[src/rtl/m68k_bus_arbiter_pkg.sv]
// Shared definitions for the 68000 bus arbiter: FSM states, reported state codes,
// register map addresses and the REG_STATUS field position of arb_state.
package m68k_bus_arbiter_pkg;

  typedef enum logic [2:0] {
    ST_OWN,
    ST_PEND,
    ST_GRANT,
    ST_MASTER,
    ST_RECLAIM
  } arb_fsm_e;

  localparam logic [1:0] ARB_OWN    = 2'd0;
  localparam logic [1:0] ARB_PEND   = 2'd1;
  localparam logic [1:0] ARB_GRANT  = 2'd2;
  localparam logic [1:0] ARB_MASTER = 2'd3;

  localparam logic [7:0] REG_CTRL   = 8'h00;
  localparam logic [7:0] REG_STATUS = 8'h04;
  localparam logic [7:0] REG_ADDR   = 8'h08;
  localparam logic [7:0] REG_DATA   = 8'h0C;

  localparam int unsigned REG_STATUS_ARB_LSB = 8;
  localparam int unsigned REG_STATUS_ARB_MSB = 9;

  // RECLAIM is transient and reports as OWN to software.
  function automatic logic [1:0] arb_code(input arb_fsm_e s);
    logic [1:0] code;
    code = ARB_OWN;
    case (s)
      ST_PEND:   code = ARB_PEND;
      ST_GRANT:  code = ARB_GRANT;
      ST_MASTER: code = ARB_MASTER;
      default:   code = ARB_OWN;
    endcase
    return code;
  endfunction

endpackage

[src/rtl/m68k_bus_arbiter_sync2.sv]
// Two-flop synchroniser with asynchronous active-low reset to 1; suits active-low
// 68000 bus strobes (BR_n, BGACK_n, IPL, RESET).
module m68k_bus_arbiter_sync2 (
  input  logic clk,
  input  logic rst_n,
  input  logic d,
  output logic q
);

  logic meta_q, meta_d;
  logic sync_q, sync_d;

  always_comb begin
    meta_d = d;
    sync_d = meta_q;
  end

  always_ff @(posedge clk or negedge rst_n) begin
    if (!rst_n) begin
      meta_q <= 1'b1;
      sync_q <= 1'b1;
    end else begin
      meta_q <= meta_d;
      sync_q <= sync_d;
    end
  end

  assign q = sync_q;

endmodule

[src/rtl/m68k_bus_arbiter.sv]
// 68000 BR_n/BG_n/BGACK_n arbiter between the Pi transaction engine and an external
// bus master. Optional grant timeout enabled by defining ARB_GRANT_TIMEOUT_EN.
module m68k_bus_arbiter
  import m68k_bus_arbiter_pkg::*;
#(
  parameter int unsigned GRANT_TIMEOUT = 16,
  parameter int unsigned MIN_OWN       = 2,
  parameter int unsigned CNT_W         = 5
) (
  input  logic       PI_CLK,
  input  logic       RST_n,
  input  logic       c7m_rising,
  input  logic       c7m_falling,
  input  logic       M68K_BR_n,
  input  logic       M68K_BGACK_n,
  input  logic       txn_active,
  input  logic       cpu_reset,
  output logic       M68K_BG_n,
  output logic       bus_owned,
  output logic       drive_en,
  output logic [1:0] arb_state
);

  localparam logic [CNT_W-1:0] CNT_SAT =
    CNT_W'((GRANT_TIMEOUT > MIN_OWN) ? GRANT_TIMEOUT : MIN_OWN);
  localparam logic [CNT_W-1:0] MIN_OWN_C = CNT_W'(MIN_OWN);

  logic br_s, bgack_s;

  m68k_bus_arbiter_sync2 u_sync_br (
    .clk   (PI_CLK),
    .rst_n (RST_n),
    .d     (M68K_BR_n),
    .q     (br_s)
  );

  m68k_bus_arbiter_sync2 u_sync_bgack (
    .clk   (PI_CLK),
    .rst_n (RST_n),
    .d     (M68K_BGACK_n),
    .q     (bgack_s)
  );

  arb_fsm_e         state_q, state_d;
  logic [CNT_W-1:0] cnt_q, cnt_d, cnt_inc;
  logic             rise_seen_q, rise_seen_d;
  logic             bg_n_q, bg_n_d;
  logic             bus_owned_q, bus_owned_d;
  logic             drive_en_q, drive_en_d;
  logic [1:0]       arb_state_q, arb_state_d;

  always_comb begin
    state_d     = state_q;
    cnt_d       = cnt_q;
    rise_seen_d = rise_seen_q;
    cnt_inc     = (cnt_q >= CNT_SAT) ? CNT_SAT : cnt_q + CNT_W'(1);

    case (state_q)
      ST_OWN: begin
        if (c7m_falling) begin
          cnt_d = cnt_inc;
          if (!br_s && bgack_s && (cnt_q >= MIN_OWN_C) && !cpu_reset)
            state_d = ST_PEND;
        end
      end
      ST_PEND: begin
        if (cpu_reset || br_s) begin
          state_d = ST_OWN;
        end else if (c7m_falling && !txn_active) begin
          state_d = ST_GRANT;
          cnt_d   = '0;
        end
      end
      ST_GRANT: begin
        rise_seen_d = 1'b0;
        if (cpu_reset) begin
          state_d = ST_OWN;
          cnt_d   = '0;
        end else if (c7m_falling) begin
          cnt_d = cnt_inc;
          if (!bgack_s)
            state_d = ST_MASTER;
          else if (br_s)
            state_d = ST_RECLAIM;
`ifdef ARB_GRANT_TIMEOUT_EN
          else if (cnt_inc >= CNT_W'(GRANT_TIMEOUT))
            state_d = ST_RECLAIM;
`endif
        end
      end
      ST_MASTER: begin
        rise_seen_d = 1'b0;
        if (c7m_falling && bgack_s)
          state_d = ST_RECLAIM;
      end
      ST_RECLAIM: begin
        // One full c7m cycle: a rising strobe must be seen before the falling one.
        if (c7m_falling && rise_seen_q) begin
          state_d     = ST_OWN;
          cnt_d       = '0;
          rise_seen_d = 1'b0;
        end else if (c7m_rising) begin
          rise_seen_d = 1'b1;
        end
      end
      default: begin
        state_d = ST_OWN;
        cnt_d   = '0;
      end
    endcase

    // Outputs are registered from the next state so they move on the same edge.
    bg_n_d      = (state_d != ST_GRANT);
    drive_en_d  = (state_d == ST_OWN) || (state_d == ST_PEND);
    bus_owned_d = (state_d == ST_OWN);
    arb_state_d = arb_code(state_d);
  end

  always_ff @(posedge PI_CLK or negedge RST_n) begin
    if (!RST_n) begin
      state_q     <= ST_OWN;
      cnt_q       <= '0;
      rise_seen_q <= 1'b0;
      bg_n_q      <= 1'b1;
      bus_owned_q <= 1'b1;
      drive_en_q  <= 1'b1;
      arb_state_q <= ARB_OWN;
    end else begin
      state_q     <= state_d;
      cnt_q       <= cnt_d;
      rise_seen_q <= rise_seen_d;
      bg_n_q      <= bg_n_d;
      bus_owned_q <= bus_owned_d;
      drive_en_q  <= drive_en_d;
      arb_state_q <= arb_state_d;
    end
  end

  assign M68K_BG_n = bg_n_q;
  assign bus_owned = bus_owned_q;
  assign drive_en  = drive_en_q;
  assign arb_state = arb_state_q;

endmodule

[config.mk]
export PLATFORM = asap7
export DESIGN_NAME = m68k_bus_arbiter
export DESIGN_NICKNAME = d
export VERILOG_FILES = /design/src/rtl/m68k_bus_arbiter_pkg.sv /design/src/rtl/m68k_bus_arbiter_sync2.sv /design/src/rtl/m68k_bus_arbiter.sv
export SDC_FILE = /design/constraint.sdc
export NUM_CORES = 1
export LEC_CHECK = 0
export BUFFER_PORTS_ARGS = -buffer_cell BUFx2_ASAP7_75t_R
export CORE_ASPECT_RATIO = 0.9
export CORE_MARGIN = 1
export CORE_UTILIZATION = 44
export CORNER = TC
export DETAILED_ROUTE_END_ITERATION = 16
export HOLD_SLACK_MARGIN = 12.0
export PLACE_DENSITY = 0.75
export SLEW_MARGIN = 20
export SYNTH_ARGS = -nofsm -noshare
export SYNTH_HDL_FRONTEND = slang
export SYNTH_SLANG_ARGS = --single-unit
export TNS_END_PERCENT = 1
[constraint.sdc]
# times in ps, capacitances in fF
create_clock -name PI_CLK -period 270 [get_ports PI_CLK]
set_input_delay 67.5 -clock PI_CLK [delete_from_list [all_inputs] [get_ports PI_CLK]]
set_output_delay 67.5 -clock PI_CLK [all_outputs]
set_load 2 [all_outputs]
==> flow_metrics.env <==
export IMPL_p_clk_share_pct=22.1
export IMPL_ys_seq_area_share_pct=47.5
export IMPL_post_cts_resized_instances=0
export IMPL_mapped_cell_area_um2=12.8
export IMPL_fin_setup_tns_ps=0
export IMPL_power_switching_share_pct=34.2
export IMPL_nNetsFinal=136
export IMPL_slew_viol_final=0
export IMPL_ios=13
export IMPL_tritoncts="done"
export IMPL_power_switching_uw=71.9
export IMPL_worst_slew_pin_slew_ps=80.8
export IMPL_ant_nets=0
export IMPL_outcome="finished clean"
export IMPL_cts_repair_timing_setup_buffer_count=0
export IMPL_clock_tree_root_cell="BUFx2_ASAP7_75t_R"
export IMPL_cts_sink_count=16
export IMPL_multiInputGateArea_um2=5.07
export IMPL_clock_skew_ps=3.66
export IMPL_layout_commonest_cell="INVx1_ASAP7_75t_R"
export IMPL_grt_max_degree=17
export IMPL_placed_area_um2=15.3
export IMPL_drt_iter0_markers=29
export IMPL_vert_die_dim_um=7.11
export IMPL_wirelength_m2_um=80
export IMPL_dr_wl_m4_um=22
export IMPL_htree_num_levels=1
export IMPL_number_of_global_route_vias_before_repair=866
export IMPL_critPathLaunchType="register"
export IMPL_synth_top_cells_by_area="DFFASRHQNx1_ASAP7_75t_R 48%, INVx1_ASAP7_75t_R 7.5%, AO21x1_ASAP7_75t_R 6.9%"
export IMPL_postSynthRegisterBits=16
export IMPL_rsz_0062_raised_after_global_routing="no"
export IMPL_irDropWorstVdd_v=0.00777
export IMPL_worst_ep_arrival_time_ps=277
export IMPL_finalWorstPathRequiredPeriod_ps=249
export IMPL_layout_filler_cells=143
export IMPL_drt_pass1_iterations=3
export IMPL_drv_cap=0
export IMPL_cp_slowest_stage_delay_ps=66
export IMPL_die_x_um=7.68
export IMPL_diodes=0
export IMPL_gp_congestion=0.475
export IMPL_setup_ws_ps=20.8
export IMPL_route_detailed_drc=0
export IMPL_worstSetupPathType="register to register"
export IMPL_dominant_cell_type_by_area_after_synthesis="DFFASRHQNx1_ASAP7_75t_R"
export IMPL_core_um2=27.3
export IMPL_synth_warnings=1
export IMPL_finalHoldViolCount=0
export IMPL_clock_tree_buffer_depth=2
export IMPL_wl_per_cell_um=1.26
export IMPL_comb_power_share_pct=33.7
export IMPL_crit_chain="BUFx3 > NAND2x1 > AO21x1 > AOI21x1 > AND4x1 > AO221x2"
export IMPL_synth_top_area_share_pct=47.5
export IMPL_grt_first_pass_wirelength_um=363
export IMPL_hpwlAfterDp_um=163
export IMPL_hold_class="input pin to register"
export IMPL_max_fclk_mhz=4010
export IMPL_worst_setup_path_end_kind="register"
export IMPL_synth_distinct_cells=23
export IMPL_slowest_stage_cell_on_the_critical_path="DFFASRHQNx1_ASAP7_75t_R"
export IMPL_power_density_nw_per_um2=13400
export IMPL_ys_flop_type="DFFASRHQNx1_ASAP7_75t_R"
export IMPL_max_slew_margin_pct=74.7
export IMPL_finalSetupViolations=0
export IMPL_finish_utilization_pct=57.3
export IMPL_growth_of_design_area_from_synthesis_to_finish_pct=22.6
export IMPL_hold_ws_ps=18.9
export IMPL_gr_usage_all_layers_pct=5.22
export IMPL_mean_post_synth_cell_area_um2=0.133
export IMPL_synth_async_reset_ratio_pct=100
export IMPL_layout_drive_gt1_share_pct=31.5
export IMPL_number_of_standard_cells_after_synthesis=96
export IMPL_fin_crit_sh_pct=92.3
export IMPL_p_int_uw=138
export IMPL_dr_wl_m3_um=92
export IMPL_cts_clk_slew_worst_paths_ps=29
export IMPL_row_count=18
export IMPL_floorplan_initialDensity_pct=46.7
export IMPL_worst_skew_pair_late_latency_ps=44
export IMPL_buffer_ports_inserted=12
export IMPL_globalRoute_totalOverflow=0
export IMPL_die_area_um2=54.6
export IMPL_cts_hold_repair_buffers=0
export IMPL_layout_common_cells="22 x INVx1_ASAP7_75t_R, 16 x DFFASRHQNx1_ASAP7_75t_R, 16 x TIEHIx1_ASAP7_75t_R, 15 x BUFx2_ASAP7_75t_R, 10 x AO21x1_ASAP7_75t_R"
export IMPL_routed_via_count=913
export IMPL_routed_via_density=5.60
export IMPL_cellLeakagePower_uw=0.0115
export IMPL_worst_endpoint_required_ps=298
export IMPL_post_route_cell_area_um2=15.6
export IMPL_tritoncts_num_buffers=3
export IMPL_pre_cts_slack_ps=17.0
export IMPL_critical_path_peak_fanout=7
export IMPL_sequential_cell_area_um2=6.07
export IMPL_routed_wl_um=206
export IMPL_p_seq_share_pct=44.2
[metal layers]
| metal | vias up | global-route usage (%) | share of wire (%) |
|---|---|---|---|
| M1 | 356 | - | - |
| M2 | 490 | 11.8 | 39 |
| M3 | 57 | 9.47 | 45 |
| M4 | 10 | 1.68 | 11 |
| M5 | 0 | 2.83 | 4.4 |
| M6 | 0 | 0 | 0 |
| M7 | - | 0 | 0 |
[cell families (layout without fill, tap and decap cells)]
family | after synthesis | in the layout | share of synthesized area, %
buf+inv | 29 | 45 | 12.3
simple gates | 27 | 27 | 19.9
compound gates | 23 | 23 | 19.9
flops | 16 | 16 | 47.5
other cells | 1 | 16 | 0.343
[synthesized netlist by cell type (2+ instances only)]
library cell             count
OA21x2_ASAP7_75t_R           4
NAND2x1_ASAP7_75t_R          5
NOR2x1_ASAP7_75t_R           2
OA211x2_ASAP7_75t_R          3
AND4x1_ASAP7_75t_R           5
OR3x1_ASAP7_75t_R            3
AOI22x1_ASAP7_75t_R          2
AO21x1_ASAP7_75t_R          10
BUFx2_ASAP7_75t_R            2
AND2x2_ASAP7_75t_R           5
INVx2_ASAP7_75t_R            3
DFFASRHQNx1_ASAP7_75t_R     16
BUFx6f_ASAP7_75t_R           2
AND3x1_ASAP7_75t_R           3
INVx1_ASAP7_75t_R           22
AO221x2_ASAP7_75t_R          2
[final cells by class]
type                    count  area share, %
tie cells                  16           4.47
inverters                  25           7.27
clock buffers               4           2.52
repair buffers             16           7.83
well taps                  36           6.71
multi-input cells          50           32.4
flip-flops and latches     16           38.8
[sequential cells by signal, summed over array words and instances, names as in the netlist]
register             flops
cnt_q                    5
state_q                  3
M68K_BG_n                1
bus_owned                1
drive_en                 1
rise_seen_q              1
u_sync_bgack.meta_q      1
u_sync_bgack.q           1
u_sync_br.meta_q         1
u_sync_br.q              1
[metrics by stage]
| step | std cells | power (µW) |
|---|---|---|
| 5_1_grt | 163 | 218 |
| 2_1_floorplan | 111 | 153 |
| 3_3_place_gp | 159 | 164 |
| 4_1_cts | 163 | 210 |
| 6_report | 163 | 210 |
| 3_5_place_dp | 159 | 165 |
[worst max-delay path, delay by kind of cell (launching register included)]
family                 cells  cell delay, ps
AOI/OAI and AO/OA          3              90
buffers and inverters      1              28
DFF                        1              66
and+or+nand+nor            2              46
[power groups by stage]
stage               registers (µW)  logic, µW  clock network [µW]
global placement              94.7       69.2                   0
global route                  94.0       74.3                49.5
detailed placement            94.9       70.3                   0
finish                        92.9       70.8                46.4
CTS                           92.8       70.6                47.1
floorplan                     93.1       60.1                   0
[final timing paths]
path / from / to / slack, ps / depth (start not counted)
worst max-delay path: state_q[0] / cnt_q[1] / 21 / 6
max in group asynchronous: RST_n / u_sync_bgack.meta_q / 197 / 1
min in group asynchronous: RST_n / state_q[0] / 27 / 1
worst min register to register: u_sync_bgack.meta_q / u_sync_bgack.q / 43 / 1
worst max register to register: state_q[0] / cnt_q[1] / 21 / 6
worst min-delay path: M68K_BR_n / u_sync_br.meta_q / 19 / 1
(Power assumes the default switching activity.)
